### src/rtl/digital_clock_ext_if.sv
// Control and time-of-day bus between the display/alarm logic and digital_clock_ext.
//   master : drives enable, load, mode and alarm controls; observes time and flags
//   slave  : the clock core; observes controls, drives time and flags
interface digital_clock_ext_if;
  logic       en;
  logic       load;
  logic [4:0] ld_hr;
  logic [5:0] ld_min;
  logic [5:0] ld_sec;
  logic       mode12;
  logic       alarm_en;
  logic [4:0] alarm_hr;
  logic [5:0] alarm_min;
  logic       alarm_clr;
  logic [5:0] sec;
  logic [5:0] min;
  logic [4:0] hr;
  logic       pm;
  logic       tick_sec;
  logic       load_err;
  logic       alarm;

  modport master (
    output en, load, ld_hr, ld_min, ld_sec, mode12,
           alarm_en, alarm_hr, alarm_min, alarm_clr,
    input  sec, min, hr, pm, tick_sec, load_err, alarm
  );

  modport slave (
    input  en, load, ld_hr, ld_min, ld_sec, mode12,
           alarm_en, alarm_hr, alarm_min, alarm_clr,
    output sec, min, hr, pm, tick_sec, load_err, alarm
  );
endinterface

### src/rtl/digital_clock_ext.sv
// Time-of-day counter with prescaler, count enable, range-checked load,
// 12/24-hour display and sticky alarm. The count is held in 24-hour form.
// Ports:
//   clk  - single clock, rising edge
//   rst  - synchronous active-high reset
//   bus  - digital_clock_ext_if.slave: en/load/ld_*/mode12/alarm_* in,
//          sec/min/hr/pm/tick_sec/load_err/alarm out (hr/pm combinational)
module digital_clock_ext #(
  parameter int unsigned TICK_DIV = 1,
  parameter int unsigned DIV_W    = 24
) (
  input  logic               clk,
  input  logic               rst,
  digital_clock_ext_if.slave bus
);

  localparam logic [DIV_W-1:0] LP_PRESC_LAST = DIV_W'(TICK_DIV - 1);
  localparam logic [4:0]       LP_HR_MAX     = 5'd23;
  localparam logic [5:0]       LP_MS_MAX     = 6'd59;
  localparam logic [4:0]       LP_HR_NOON    = 5'd12;

  logic [DIV_W-1:0] r_presc;
  logic [5:0]       r_sec;
  logic [5:0]       r_min;
  logic [4:0]       r_hr24;
  logic             r_tick;
  logic             r_load_err;
  logic             r_alarm;

  logic             w_tick;
  logic             w_ld_ok;
  logic             w_do_load;
  logic             w_ld_bad;
  logic [5:0]       w_sec_n;
  logic [5:0]       w_min_n;
  logic [4:0]       w_hr_n;
  logic             w_alarm_set;
  logic [4:0]       w_hr_disp;

  assign w_tick    = bus.en && (r_presc == LP_PRESC_LAST);
  assign w_ld_ok   = (bus.ld_hr <= LP_HR_MAX) && (bus.ld_min <= LP_MS_MAX) &&
                     (bus.ld_sec <= LP_MS_MAX);
  assign w_do_load = bus.load && w_ld_ok;
  assign w_ld_bad  = bus.load && !w_ld_ok;

  // Time one second ahead, with seconds/minutes/hours carry chain
  always_comb begin
    w_sec_n = r_sec + 6'd1;
    w_min_n = r_min;
    w_hr_n  = r_hr24;
    if (r_sec == LP_MS_MAX) begin
      w_sec_n = 6'd0;
      w_min_n = r_min + 6'd1;
      if (r_min == LP_MS_MAX) begin
        w_min_n = 6'd0;
        w_hr_n  = (r_hr24 == LP_HR_MAX) ? 5'd0 : r_hr24 + 5'd1;
      end
    end
  end

  // Alarm fires only on a tick advance; out-of-range alarm fields cannot match
  // because the advanced time is always in range.
  assign w_alarm_set = w_tick && !w_do_load && bus.alarm_en &&
                       (w_hr_n == bus.alarm_hr) && (w_min_n == bus.alarm_min) &&
                       (w_sec_n == 6'd0);

  // Prescaler, time, and flag registers
  always_ff @(posedge clk) begin
    if (rst) begin
      r_presc    <= '0;
      r_sec      <= 6'd0;
      r_min      <= 6'd0;
      r_hr24     <= 5'd0;
      r_tick     <= 1'b0;
      r_load_err <= 1'b0;
      r_alarm    <= 1'b0;
    end else begin
      r_tick     <= 1'b0;
      r_load_err <= w_ld_bad;
      r_alarm    <= w_alarm_set || (r_alarm && !bus.alarm_clr);
      if (w_do_load) begin
        r_presc <= '0;
        r_sec   <= bus.ld_sec;
        r_min   <= bus.ld_min;
        r_hr24  <= bus.ld_hr;
      end else if (w_tick) begin
        r_presc <= '0;
        r_sec   <= w_sec_n;
        r_min   <= w_min_n;
        r_hr24  <= w_hr_n;
        r_tick  <= 1'b1;
      end else if (bus.en) begin
        r_presc <= r_presc + DIV_W'(1);
      end
    end
  end

  // 12-hour mapping: 0 -> 12, 13..23 -> 1..11
  always_comb begin
    w_hr_disp = r_hr24;
    if (bus.mode12) begin
      if (r_hr24 == 5'd0) begin
        w_hr_disp = LP_HR_NOON;
      end else if (r_hr24 > LP_HR_NOON) begin
        w_hr_disp = r_hr24 - LP_HR_NOON;
      end
    end
  end

  assign bus.sec      = r_sec;
  assign bus.min      = r_min;
  assign bus.hr       = w_hr_disp;
  assign bus.pm       = (r_hr24 >= LP_HR_NOON);
  assign bus.tick_sec = r_tick;
  assign bus.load_err = r_load_err;
  assign bus.alarm    = r_alarm;

endmodule

### src/flat_wrapper.sv
// flat-port wrapper written by rule: the top's interface ports become plain ports
module digital_clock_ext_flat 
#(
  parameter int unsigned TICK_DIV = 1,
  parameter int unsigned DIV_W    = 24
)
  (clk, rst, bus_en, bus_load, bus_ld_hr, bus_ld_min, bus_ld_sec, bus_mode12, bus_alarm_en, bus_alarm_hr, bus_alarm_min, bus_alarm_clr, bus_sec, bus_min, bus_hr, bus_pm, bus_tick_sec, bus_load_err, bus_alarm);
  digital_clock_ext_if bus_i ();
  input  logic clk;
  input  logic rst;
  input wire logic [$bits(bus_i.en)-1:0] bus_en;
  input wire logic [$bits(bus_i.load)-1:0] bus_load;
  input wire logic [$bits(bus_i.ld_hr)-1:0] bus_ld_hr;
  input wire logic [$bits(bus_i.ld_min)-1:0] bus_ld_min;
  input wire logic [$bits(bus_i.ld_sec)-1:0] bus_ld_sec;
  input wire logic [$bits(bus_i.mode12)-1:0] bus_mode12;
  input wire logic [$bits(bus_i.alarm_en)-1:0] bus_alarm_en;
  input wire logic [$bits(bus_i.alarm_hr)-1:0] bus_alarm_hr;
  input wire logic [$bits(bus_i.alarm_min)-1:0] bus_alarm_min;
  input wire logic [$bits(bus_i.alarm_clr)-1:0] bus_alarm_clr;
  output wire logic [$bits(bus_i.sec)-1:0] bus_sec;
  output wire logic [$bits(bus_i.min)-1:0] bus_min;
  output wire logic [$bits(bus_i.hr)-1:0] bus_hr;
  output wire logic [$bits(bus_i.pm)-1:0] bus_pm;
  output wire logic [$bits(bus_i.tick_sec)-1:0] bus_tick_sec;
  output wire logic [$bits(bus_i.load_err)-1:0] bus_load_err;
  output wire logic [$bits(bus_i.alarm)-1:0] bus_alarm;
  assign bus_i.en = bus_en;
  assign bus_i.load = bus_load;
  assign bus_i.ld_hr = bus_ld_hr;
  assign bus_i.ld_min = bus_ld_min;
  assign bus_i.ld_sec = bus_ld_sec;
  assign bus_i.mode12 = bus_mode12;
  assign bus_i.alarm_en = bus_alarm_en;
  assign bus_i.alarm_hr = bus_alarm_hr;
  assign bus_i.alarm_min = bus_alarm_min;
  assign bus_i.alarm_clr = bus_alarm_clr;
  assign bus_sec = bus_i.sec;
  assign bus_min = bus_i.min;
  assign bus_hr = bus_i.hr;
  assign bus_pm = bus_i.pm;
  assign bus_tick_sec = bus_i.tick_sec;
  assign bus_load_err = bus_i.load_err;
  assign bus_alarm = bus_i.alarm;
  digital_clock_ext #(.TICK_DIV(TICK_DIV), .DIV_W(DIV_W)) u_core (.clk(clk), .rst(rst), .bus(bus_i));
endmodule
### config.mk
export PLATFORM = ihp-sg13g2
export DESIGN_NAME = digital_clock_ext_flat
export DESIGN_NICKNAME = d
export VERILOG_FILES = /design/src/rtl/digital_clock_ext_if.sv /design/src/rtl/digital_clock_ext.sv /design/src/flat_wrapper.sv
export SDC_FILE = /design/constraint.sdc
export NUM_CORES = 1
export LEC_CHECK = 0
export ABC_CLOCK_PERIOD_IN_PS = 2300
export BUFFER_PORTS_ARGS = -buffer_cell sg13g2_buf_4
export CORE_MARGIN = 18
export CORE_UTILIZATION = 30
export DETAILED_ROUTE_END_ITERATION = 7
export GPL_TIMING_DRIVEN = 0
export PLACE_DENSITY = 0.56
export SKIP_LAST_GASP = 1
export SLEW_MARGIN = 20
export SYNTH_ARGS = -nofsm -noshare
export SYNTH_HDL_FRONTEND = slang
export SYNTH_SLANG_ARGS = --single-unit
export TNS_END_PERCENT = 50
### constraint.sdc
create_clock -name clk -period 2.3 [get_ports clk]
set_clock_uncertainty 0.2 [all_clocks]
set_input_delay 0.345 -clock clk [delete_from_list [all_inputs] [get_ports clk]]
set_output_delay 0.345 -clock clk [all_outputs]
set_load 0.05 [all_outputs]
# Word level (Yosys, flattened, before mapping)
# Index checks and enable logic that the tools add are counted.
dict set report word_totals {
  reg_bits 44
  inputBits 35
  elab_cells 59
}
dict set report classes {
  add_sub_neg 5
  magnitude_cmp 5
  eq_ne 5
  mux 16
  reduce_logical 21
}
# operator count
set ops {}
lappend ops {{$mux W6} 7}
lappend ops {{$mux W5} 8}
lappend ops {{$add A24 B1 Y24 const B} 1}
lappend ops {{$logic_not A24 Y1} 1}
lappend ops {{$add A6 B1 Y6 const B} 2}
lappend ops {{$eq A6 B6 Y1 const B} 2}
lappend ops {{$le A6 B6 Y1 const B} 2}
lappend ops {{$logic_and A1 B1 Y1} 11}
lappend ops {{$eq A6 B6 Y1} 1}
lappend ops {{$logic_not A6 Y1} 1}
lappend ops {{$add A5 B1 Y5 const B} 1}
lappend ops {{$eq A5 B5 Y1} 1}
lappend ops {{$eq A5 B5 Y1 const B} 1}
lappend ops {{$ge A5 B4 Y1 const B} 1}
lappend ops {{$gt A5 B4 Y1 const B} 1}
lappend ops {{$le A5 B5 Y1 const B} 1}
lappend ops {{$logic_not A5 Y1} 1}
lappend ops {{$sub A5 B4 Y5 const B} 1}
lappend ops {{$logic_not A1 Y1} 3}
lappend ops {{$reduce_or A3 Y1} 1}
lappend ops {{$reduce_bool A2 Y1} 1}
lappend ops {{$reduce_or A2 Y1} 1}
lappend ops {{$logic_or A1 B1 Y1} 1}
lappend ops {{$mux W1} 1}

# Logic depth before layout (Yosys ltp)
# Gate-level depths: netlist of the first run.
dict set report logic_depth {
  depth_word 11
  ltp_mapped 9
  mapped_depth_nobuf 7
}

# Least setup slack after synthesis of the first run
# No wires, ideal clock.
dict set report synth_timing {
  path_kind {register to register}
  from {register u_core.r_sec[4] (netlist: u_core.bus.sec[4])}
  to {register u_core.r_alarm (netlist: u_core.bus.alarm)}
  arrival_time_ns 1.467
  required_ns 1.972
  setup_slack_ns 0.505
  stages_incl_launch_ff 9
  synth_period_minus_slack_ns 1.795
  path_cell_list {dfrbpq_1 buf_2 nand4_1 nor4_2 mux2_1 xnor2_1 and2_1 nand4_1 o21ai_1}
}
dict set report synth_via {
  elab_chain_cells 7
  word_cells_on_any_way 12
  classes_between {add/sub: 1; eq/ne: 3; mux: 3; reduce/logical: 5}
}
# element line_no
set synth_lines {}
lappend synth_lines {{from (decl)} digital_clock_ext.sv:23} ;# logic [5:0] r_sec;
lappend synth_lines {{from (signal assigned)} digital_clock_ext.sv:83} ;# r_sec <= bus.ld_sec;
lappend synth_lines {{from (signal assigned)} digital_clock_ext.sv:88} ;# r_sec <= w_sec_n;
lappend synth_lines {{parallel branches: the longest is 5 deep, another holds $add A6 B1 Y6} n/a}
lappend synth_lines {{$logic_and A1 B1 Y1 (*)} digital_clock_ext.sv:64} ;# (w_hr_n == bus.alarm_hr) && (w_min_n == bus.alarm_min) &&
lappend synth_lines {{$logic_or A1 B1 Y1 (*)} digital_clock_ext.sv:80} ;# r_alarm <= w_alarm_set || (r_alarm && !bus.alarm_clr);
lappend synth_lines {{to (signal assigned)} digital_clock_ext.sv:80}
lappend synth_lines {{to (decl)} digital_clock_ext.sv:28} ;# logic r_alarm;
# Every way passes the cells marked *.
# A chain may end at the register's enable or synchronous reset.

# Worst setup path after layout of the first run
dict set report layout_timing {
  from {register u_core.r_presc[6]}
  to {register u_core.r_presc[16]}
}
dict set report layout_via {
  elab_chain_cells 3
  word_cells_on_any_way 4
  classes_between {add/sub: 1; reduce/logical: 3}
}
# element line_no
set layout_lines {}
lappend layout_lines {{from (decl)} digital_clock_ext.sv:22} ;# logic [DIV_W-1:0] r_presc;
lappend layout_lines {{from (signal assigned)} digital_clock_ext.sv:93} ;# r_presc <= r_presc + DIV_W'(1);
lappend layout_lines {{parallel branches: the longest is 3 deep, another holds $add A24 B1 Y24} n/a}
# Parallel ways; which one is timed is not known.

==> run metrics, run 1 <==
total gr overflow 0; Clk Latency, worst-skew pair 240 ps; Crit Path Class reg2reg; die span in x 167.8 um; register bit total from synthesis 44; Startpoint Class register; Leak 674.1 nW; biggest cell delay along the critical path 210 ps; PostCTS Resize Cnt 0; starting density of the core 30.83%; initial antenna violation count 0; GR Util All Layers 5.588%; Slew Limit Fails 0; fillers 1078; DRC errors left 0; Post-DP HPWL 9058 um; final setup margin 358.4 ps; setup TNS 0 ps; CP max-delay cell dfrbpq_1; Area Growth Syn to Fin 26.60%; final hold vios 0; postcts setup bufs 0; Hold Buf Count CTS 0; fmax 515.0 MHz; Hold Crit Start bus_ld_min[1]; max_cap viols 0; Tot Pwr 1.704 mW; Synth Instances 355; most frequent cell on the critical path buf_1; Post-DRT Antenna Nets 0; Placement Setup Slack 162.5 ps; port bufs 55; most frequent cells in the layout buf_4, nor2_1, dfrbpq_1, tiehi, buf_1; DR iter-0 viols 148; Primary FF master, synth dfrbpq_1; pwr dens 258.2 nW/um2; commonest non-fill, non-tap cell in the layout buf_4; synth top area cells dfrbpq_1, nor2_1, xor2_1; Pre-Repair DR Iteration Count 4; crit-path cells or4_1 -> nor3_1 -> nand4_1 -> buf_1 -> buf_1 -> nand3_1 -> buf_1 -> buf_1 -> buf_1 -> nor2_1; syn avg cell area 14.68 um2; RePlAce Congestion 0.4855; Core Box Area 16900 um2; Antenna Cells 0; sequential area share after synthesis 41.37%; CP Buf/Inv Count 5; Post-Route WL 11350 um; minimum clock period 1942 ps; Slew @ Worst Pin 289.4 ps; Peak VDD IR 2.979 mV; largest net degree at the start of global routing 9; Worst EP required 2220 ps; Synth warnings 1; final std cell area, no fill 6597 um2; via count 2715; Rows 34; CTS Sinks 44; RSZ-0062 raised after global routing false; status finished clean; Period Utilization, post-route 84.42%; H-tree depth 3; first-pass GRT wire length 17630 um; placed inst area 6445 um2; cell accounting for the most synthesized area dfrbpq_1; final setup violation count 0; I/O pins 56; share of cells above drive strength 1 14.49%; Crit path max-delay family buffers and inverters; area of the multi-input gates 2814 um2; Clock Path Buffers 2; Worst Path Arrival 1860 ps; vias in the first global route 2721; Max FO, Critical Path 8; Vias/cell 5.621; Worst setup EP type register; Worst slew margin 88.46%; DIE AREA 28160 um2; CTS buffer count 9; TAP cells 0; Clock transition at path regs 50 ps; Hold WC Path Type in2reg; Worst Setup SP u_core.r_presc[6]$_SDFFE_PP0P_; pins over their fanout limit 0; Synth cell types 30; nets@finish 516; FF+latch area 2156 um2; Root Buffer buf_4; Cell Area, Synth 5211 um2; Routed WL per cell 23.49 um; RR Startpoint u_core.r_presc[6]$_SDFFE_PP0P_; Die Ht 167.8 um; TritonCTS clock tree done; Synth top area share 41.37%
final cells by class:
class	instances	share of cell area [%]
buffer	19	2.145
tie	44	4.840
multi-input combinational	274	42.66
sequential	44	32.67
timing repair buffer	72	13.97
clock inverter	4	0.3300
inverter	17	1.403
clock buffer	9	1.980
cell usage after synthesis (6+ instances only):
cell and instances:
nor2b_1 10, inv_1 17, nand2_1 27, mux2_1 6, and2_1 8, o21ai_1 19
xor2_1 22, buf_1 17, and4_1 6, nor2_1 54, nand4_1 15, and3_1 8
dfrbpq_1 44, nor4_1 9, nor3_1 19, xnor2_1 20, a21oi_1 13, nand3_1 13
routing by layer:
| metal | GRT usage [%] | wire length (um) | vias up |
|---|---|---|---|
| Metal5 | 0 | 0 | - |
| Metal4 | 0.08100 | 225 | 0 |
| Metal3 | 8.515 | 4927 | 41 |
| Metal2 | 14.48 | 6192 | 1210 |
| Metal1 | - | - | 1464 |
report_power, final:
part | total (mW) | switching (mW) | internal, mW
sequential | 1.08 | 0.0198 | 1.06
combinational | 0.284 | 0.165 | 0.119
clock | 0.336 | 0.186 | 0.149
total | 1.70 | 0.371 | 1.33
kinds of logic after synthesis:
logic type | synth area share [%]
AO/OA/AOI/OAI | 7.797
XOR/XNOR | 11.70
buffers and inverters | 4.492
flip-flops | 41.37
multiplexers | 2.089
other | 0.1393
AND/OR/NAND/NOR | 32.42
sequential cells by signal, indices dropped and copies added (netlist names):
name	cells
u_core.r_hr24	5
u_core.bus.alarm	1
u_core.bus.tick_sec	1
u_core.bus.min	6
u_core.r_presc	24
u_core.bus.load_err	1
u_core.bus.sec	6
final timing paths:
check                                    endpoint  slack [ps]  cells after the start
setup / recovery  u_core.r_presc[16]$_SDFFE_PP0P_         360                     10
hold / removal     u_core.bus.min[1]$_SDFFE_PP0P_          90                      3
setup reg to reg  u_core.r_presc[16]$_SDFFE_PP0P_         360                     10
hold reg to reg       u_core.bus.alarm$_SDFF_PP0_         110                      2
through the flow:
step | hold slack (ps) | utilization, % | cells
after floorplan | 109.2 | - | 398
after global placement | 91.08 | 37.40 | 453
after detailed placement | 96.62 | 38.13 | 470
after CTS | 82.72 | 39.03 | 483
after global routing | 74.78 | 39.03 | 483
final | 87.98 | 39.03 | 483
worst reg2reg max path: stages (launching register included):
cell and delay, ps:
dfrbpq_1 210, or4_1 210, nor3_1 150, nand4_1 130, buf_1 120, buf_1 180, nand3_1 80, buf_1 150
buf_1 130, buf_1 180, nor2_1 80
Note: power is estimated with default switching activity, not from simulation.
==> run 2: changes to the inputs <==
ABC_AREA = 1   (was not set)
ABC_CLOCK_PERIOD_IN_PS = 1570   (was 2300)
PLACE_DENSITY = 0.58   (was 0.56)
clock period = 1.57 ns   (was 2.3 ns; I/O delays follow)
==> run metrics, run 2 <==
share of cells above drive strength 1 28.20% (+14 points); final std cell area, no fill 7272 um2 (+10%); status finished, violations left; pins over their fanout limit 0 (unchanged); syn avg cell area 13.06 um2 (-11%); port bufs 55 (unchanged); RSZ-0062 raised after global routing true; Root Buffer buf_4; Most flops, register u_core.r_presc; Synth Instances 383 (+7.9%); Synth top area share 43.11% (+1.7 points); Clk Latency, worst-skew pair 230 ps (about the same); Crit Path Class reg2reg; Tot Pwr 2.550 mW (+50%); Crit path max-delay family simple AND/OR/NAND/NOR gates; RePlAce Congestion 0.4355 (-10%); placed inst area 6203 um2 (-3.7%); Routed WL per cell 21.24 um (-9.6%); most common cell in the netlist nand2_1; setup TNS -533.4 ps (-533.4 ps); Leak 585.4 nW (-13%); Hold WC Path Type in2reg; Worst Path Arrival 1670 ps (-190 ps); via count 3089 (+14%); Clock Path Buffers 2 (unchanged); TritonCTS clock tree done; cell accounting for the most synthesized area dfrbpq_1; Core Box Area 16050 um2 (-5.1%); Rows 33 (-2.9%); Startpoint Class register; Period Utilization, post-route 112.9% (+28 points); H-tree depth 3 (unchanged); starting density of the core 31.16% (+0.33 points); final cell count without fillers 578 (+20%); WHS 21.90 ps (-66.07 ps); failing checks negative setup slack; Post-Route WL 12280 um (+8.2%); Post-DP HPWL 8816 um (-2.7%); Worst EP required 1470 ps (-750 ps); Slew @ Worst Pin 233.8 ps (-55.60 ps); first-pass GRT wire length 18610 um (+5.6%); pwr dens 350.6 nW/um2 (+36%); sequential area share after synthesis 43.11% (+1.7 points); Final Util 45.32% (+6.3 points); synth top area cells dfrbpq_1, nand2_1, nand3_1; Vias/cell 5.344 (-4.9%); commonest non-fill, non-tap cell in the layout buf_1; minimum clock period 1772 ps (-169.1 ps); GR Util All Layers 5.978% (+0.39 points); fmax 564.2 MHz (+9.5%); total gr overflow 0 (unchanged); CP max-delay cell dfrbpq_2; Die Ht 165.1 um (-1.6%); Peak VDD IR 6.085 mV (+100%); CTS buffer count 9 (unchanged); Slew Limit Fails 0 (unchanged); DR iter-0 viols 198 (+34%); nets@finish 608 (+18%); die span in x 165.1 um (-1.6%); Worst setup EP type register; biggest cell delay along the critical path 210 ps (about the same); vias in the first global route 2956 (+8.6%); max_cap viols 0 (unchanged); register bit total from synthesis 44 (unchanged); crit-path cells nand2_2 -> nor2_2 -> nand3_1 -> buf_2 -> nor2_1 -> nand2_1 -> nand2_1 -> nand3_1 -> nand2_1 -> nand2_2 -> nor2_2 -> nand2_2 -> nor2_2 -> nand3_1 -> a21oi_1; Primary FF master, synth dfrbpq_1; initial antenna violation count 0 (unchanged); final setup violation count 10 (+10); CP Buf/Inv Count 1 (-4); Pre-Repair DR Iteration Count 4 (unchanged); Synth warnings 1 (unchanged); top cells by count, synth nand2_1, inv_1, dfrbpq_1, nor2_1, nand3_1; Synth cell types 30 (unchanged); largest net degree at the start of global routing 9 (unchanged); TAP cells 0 (unchanged); Cell Area, Synth 5000 um2 (-4.0%); Post-DRT Antenna Nets 0 (unchanged); dpl cells 487 (+3.6%); final setup margin -202.5 ps (-560.9 ps); final hold vios 0 (unchanged); Max FO, Critical Path 3 (-5); Placement Setup Slack -640.9 ps (-803.3 ps); DIE AREA 27260 um2 (-3.2%); Clock transition at path regs 50 ps (about the same); Largest register FFs 24 (unchanged); Antenna Cells 0 (unchanged); most frequent cells in the layout buf_1, buf_4, nand2_1; Area Growth Syn to Fin 45.43%; DRC errors left 0 (unchanged); I/O pins 56 (unchanged); CTS Sinks 44 (unchanged); Worst slew margin 90.68% (+2.2 points)
-- run 2: changes by cell type in the layout (fill, tap and decap cells not counted), moves of 17 or more --
cell,delta
buf_1,+35
nor2_1,-34
nand2_1,+33
inv_1,+22
xor2_1,-20
nand3_1,+19
nand2_2,+17
-- run 2: kinds of logic after synthesis --
kind of cell              count (synthesis)  synth area share (%)
buffers and inverters                    58                 6.713
and+or+nand+nor                         217                 37.01
xor gates and xnor gates                  6                 1.742
other                                     1                0.1451
AOI/OAI and AO/OA                        57                 11.28
DFF                                      44                 43.11
-- run 2: final cells by class --
type / instances / area (um2)
Buffer: 7 / 78.02
Clock inverter: 4 / 21.77
Inverter: 51 / 306.6
Tie cell: 44 / 319.3
Clock buffer: 12 / 152.4
Sequential cell: 44 / 2183
Fill cell: 1008 / 8774
Timing Repair Buffer: 136 / 1504
Multi-Input combinational cell: 280 / 2707
-- run 2: repair_timing --
item	in CTS	in global routing
setup buffers	34	38
pin swaps	13	27
hold buffers	3	0
endpoints found under the hold margin	5	0
gates resized for setup	33	46
setup endpoints to repair	39	38
-- run 2: power breakdown --
group | internal [mW] | switching (mW) | total, mW
Sequential | 1.57 | 0.0293 | 1.59
Clock | 0.240 | 0.270 | 0.510
Combinational | 0.189 | 0.256 | 0.445
Total | 1.99 | 0.555 | 2.55
-- run 2: tightest hold or removal path, cell delays in order --
cell,delay [ps]
buf_4,60
nand2b_1,60
a21oi_1,50
-- run 2: layer usage --
| layer | wire length (um) | GRT usage [%] |
|---|---|---|
| Metal5 | 0 | 0 |
| Metal3 | 5086 | 8.932 |
| Metal4 | 357 | 0.03368 |
| Metal2 | 6835 | 15.71 |
-- run 2: worst paths after layout --
kind,from,endpoint,slack [ps],depth (start not counted)
setup / recovery,u_core.bus.sec[0]$_SDFFE_PP0P_,u_core.bus.alarm$_SDFF_PP0_,-200,15
hold / removal,bus_alarm_clr,u_core.bus.alarm$_SDFF_PP0_,20,3
setup reg to reg,u_core.bus.sec[0]$_SDFFE_PP0P_,u_core.bus.alarm$_SDFF_PP0_,-200,15
hold reg to reg,u_core.r_presc[20]$_SDFFE_PP0P_,u_core.r_presc[20]$_SDFFE_PP0P_,110,2
==> run 3: changes to the inputs <==
SETUP_SLACK_MARGIN = 0.5   (was not set)
==> run metrics, run 3 (synthesized netlist as in run 2, its figures left out) <==
Root Buffer buf_4; initial antenna violation count 0 (unchanged); final setup margin -237.2 ps (-34.73 ps); Worst Path Arrival 1720 ps (+50 ps); RePlAce Congestion 0.4489 (+3.1%); Slew @ Worst Pin 238.5 ps (+4.733 ps); DR iter-0 viols 165 (-17%); Core Box Area 16050 um2 (unchanged); DRC errors left 0 (unchanged); Peak VDD IR 15.58 mV (+160%); Slew Limit Fails 0 (unchanged); crit-path cells nand2_2 -> nor2b_2 -> buf_1 -> nand2_2 -> nor2_2 -> nand2b_2 -> nor2b_2 -> nand2_2 -> nor2_2 -> nand2b_1 -> nor2b_2 -> nand2_2 -> inv_2 -> nand3_1 -> nand2b_2 -> a21oi_2; Largest register FFs 24 (unchanged); GRT busiest layer Metal2; pwr dens 328.2 nW/um2 (-6.4%); final setup violation count 28 (+18); pins over their fanout limit 0 (unchanged); Post-Route WL 13200 um (+7.5%); total gr overflow 0 (unchanged); Clock transition at path regs 50 ps (about the same); max_cap viols 0 (unchanged); Routed WL per cell 21.32 um (+0.34%); Antenna Cells 0 (unchanged); setup TNS -2896 ps (-2363 ps); Clk Latency, worst-skew pair 230 ps (about the same); RR Startpoint u_core.r_presc[0]$_SDFFE_PP0P_; vias in the first global route 3146 (+6.4%); commonest non-fill, non-tap cell in the layout buf_1; failing checks negative setup slack; Post-DP HPWL 8931 um (+1.3%); Hold WC Path Type in2reg; Period Utilization, post-route 115.1% (+2.2 points); Leak 556.5 nW (-4.9%); CTS Sinks 44 (unchanged); Crit path depth 16 (+1); Startpoint Class register; Global Route Metal4 Usage 0.03368% (unchanged); WHS Endpoint u_core.bus.alarm$_SDFF_PP0_; Worst slew margin 90.49% (-0.19 points); Reg2Reg Depth 16 (+1); TritonCTS clock tree done; Metal3 WL 5432 um (+6.8%); Most flops, register u_core.r_presc; Vias/cell 5.258 (-1.6%); GR Util All Layers 6.374% (+0.40 points); biggest cell delay along the critical path 210 ps (about the same); Worst setup EP type register; minimum clock period 1807 ps (+34.73 ps); starting density of the core 31.16% (unchanged); worst r2r dst u_core.r_presc[18]$_SDFFE_PP0P_; I/O pins 56 (unchanged); first-pass GRT wire length 19790 um (+6.3%); Die Ht 165.1 um (unchanged); status finished, violations left; CP max-delay cell dfrbpq_2; share of cells above drive strength 1 34.25% (+6.0 points); Worst EP required 1480 ps (about the same); Pre-Repair DR Iteration Count 4 (unchanged); largest net degree at the start of global routing 9 (unchanged); DIE AREA 27260 um2 (unchanged); Clock Path Buffers 2 (unchanged); FF-to-FF setup slack -240 ps (-30 ps); dpl cells 487 (unchanged); most frequent cells in the layout buf_1, buf_4, nand2_1; Metal2 WL 7456 um (+9.1%); port bufs 55 (unchanged); H-tree depth 3 (unchanged); RSZ-0062 raised after global routing true; Hold Crit Depth 3 (unchanged); via count 3255 (+5.4%); Area Growth Syn to Fin 59.51%; die span in x 165.1 um (unchanged); Max FO, Critical Path 2 (-1); CP Buf/Inv Count 2 (+1); CTS buffer count 9 (unchanged); Post-DRT Antenna Nets 0 (unchanged); Hold Crit Start bus_alarm_clr; final cell count without fillers 619 (+7.1%); Final Util 49.71% (+4.4 points); GR Util Metal2 16.82% (+1.1 points); Metal4 wire length 305 um (-15%); final hold vios 0 (unchanged); Tot Pwr 2.618 mW (+2.7%); most frequent cell on the critical path nand2_2; GR Layer Usage Metal3 9.468% (+0.54 points); Crit Path Class reg2reg; final std cell area, no fill 7976 um2 (+9.7%); fmax 553.3 MHz (-1.9%); Rows 33 (unchanged); placed inst area 6363 um2 (+2.6%); nets@finish 649 (+6.7%); Crit path max-delay family simple AND/OR/NAND/NOR gates; TAP cells 0 (unchanged)
-- run 3: cell types whose count changed in the layout (fill, tap and decap cells not counted), sizes merged --
cell,delta
buf,+42
dlygate4sd3,-1
-- run 3: how the worst max path moves through the flow --
stage                              startpoint                              end  slack [ps]
5_1_grt        u_core.r_presc[1]$_SDFFE_PP0P_  u_core.r_presc[18]$_SDFFE_PP0P_        -360
3_5_place_dp                           bus_en   u_core.r_presc[8]$_SDFFE_PP0P_        -540
6_report       u_core.r_presc[0]$_SDFFE_PP0P_  u_core.r_presc[18]$_SDFFE_PP0P_        -240
3_3_place_gp   u_core.bus.sec[0]$_SDFFE_PP0P_      u_core.bus.alarm$_SDFF_PP0_        -510
2_1_floorplan  u_core.bus.sec[0]$_SDFFE_PP0P_      u_core.bus.alarm$_SDFF_PP0_        -260
4_1_cts        u_core.bus.sec[0]$_SDFFE_PP0P_      u_core.bus.alarm$_SDFF_PP0_        -160
-- run 3: tightest hold or removal path: cells and delay by family --
family	cells	cell delay (ps)
compound gates	1	50
buf+inv	1	60
simple gates	1	60
-- run 3: metal layers --
layer,part of all wire [%],up-vias
Metal3,41,74
Metal4,2.3,0
Metal2,57,1444
Metal5,0,-
Metal1,-,1737
-- run 3: repair_timing --
item                                    4_1_cts  5_1_grt
resized for setup                            39       72
endpoints found under the setup margin       54       60
hold buffers                                  2        0
endpoints found under the hold margin         3        0
pin swaps                                    20       26
setup buffers                                83       31
-- run 3: cell type report --
type / count / area, um2
buffer: 7 / 128.8
clock buffer: 12 / 152.4
clock inverter: 4 / 21.77
fill: 957 / 8070
inverter: 51 / 319.3
multi-input combinational: 280 / 2821
sequential: 44 / 2188
tie: 44 / 319.3
timing repair buffer: 177 / 2025
-- run 3: where the power goes --
| group | internal [mW] | switching [mW] | total (mW) |
|---|---|---|---|
| clock network | 0.240 | 0.283 | 0.524 |
| registers | 1.57 | 0.0288 | 1.60 |
| logic | 0.229 | 0.269 | 0.498 |
-- run 3: per-stage QoR --
step           setup slack [ps]  hold WS, ps
4_1_cts                  -156.3        6.757
6_report                 -237.2        17.65
3_5_place_dp             -541.1        99.24
2_1_floorplan            -256.2        79.43
5_1_grt                  -361.5        1.912
3_3_place_gp             -513.4        93.47
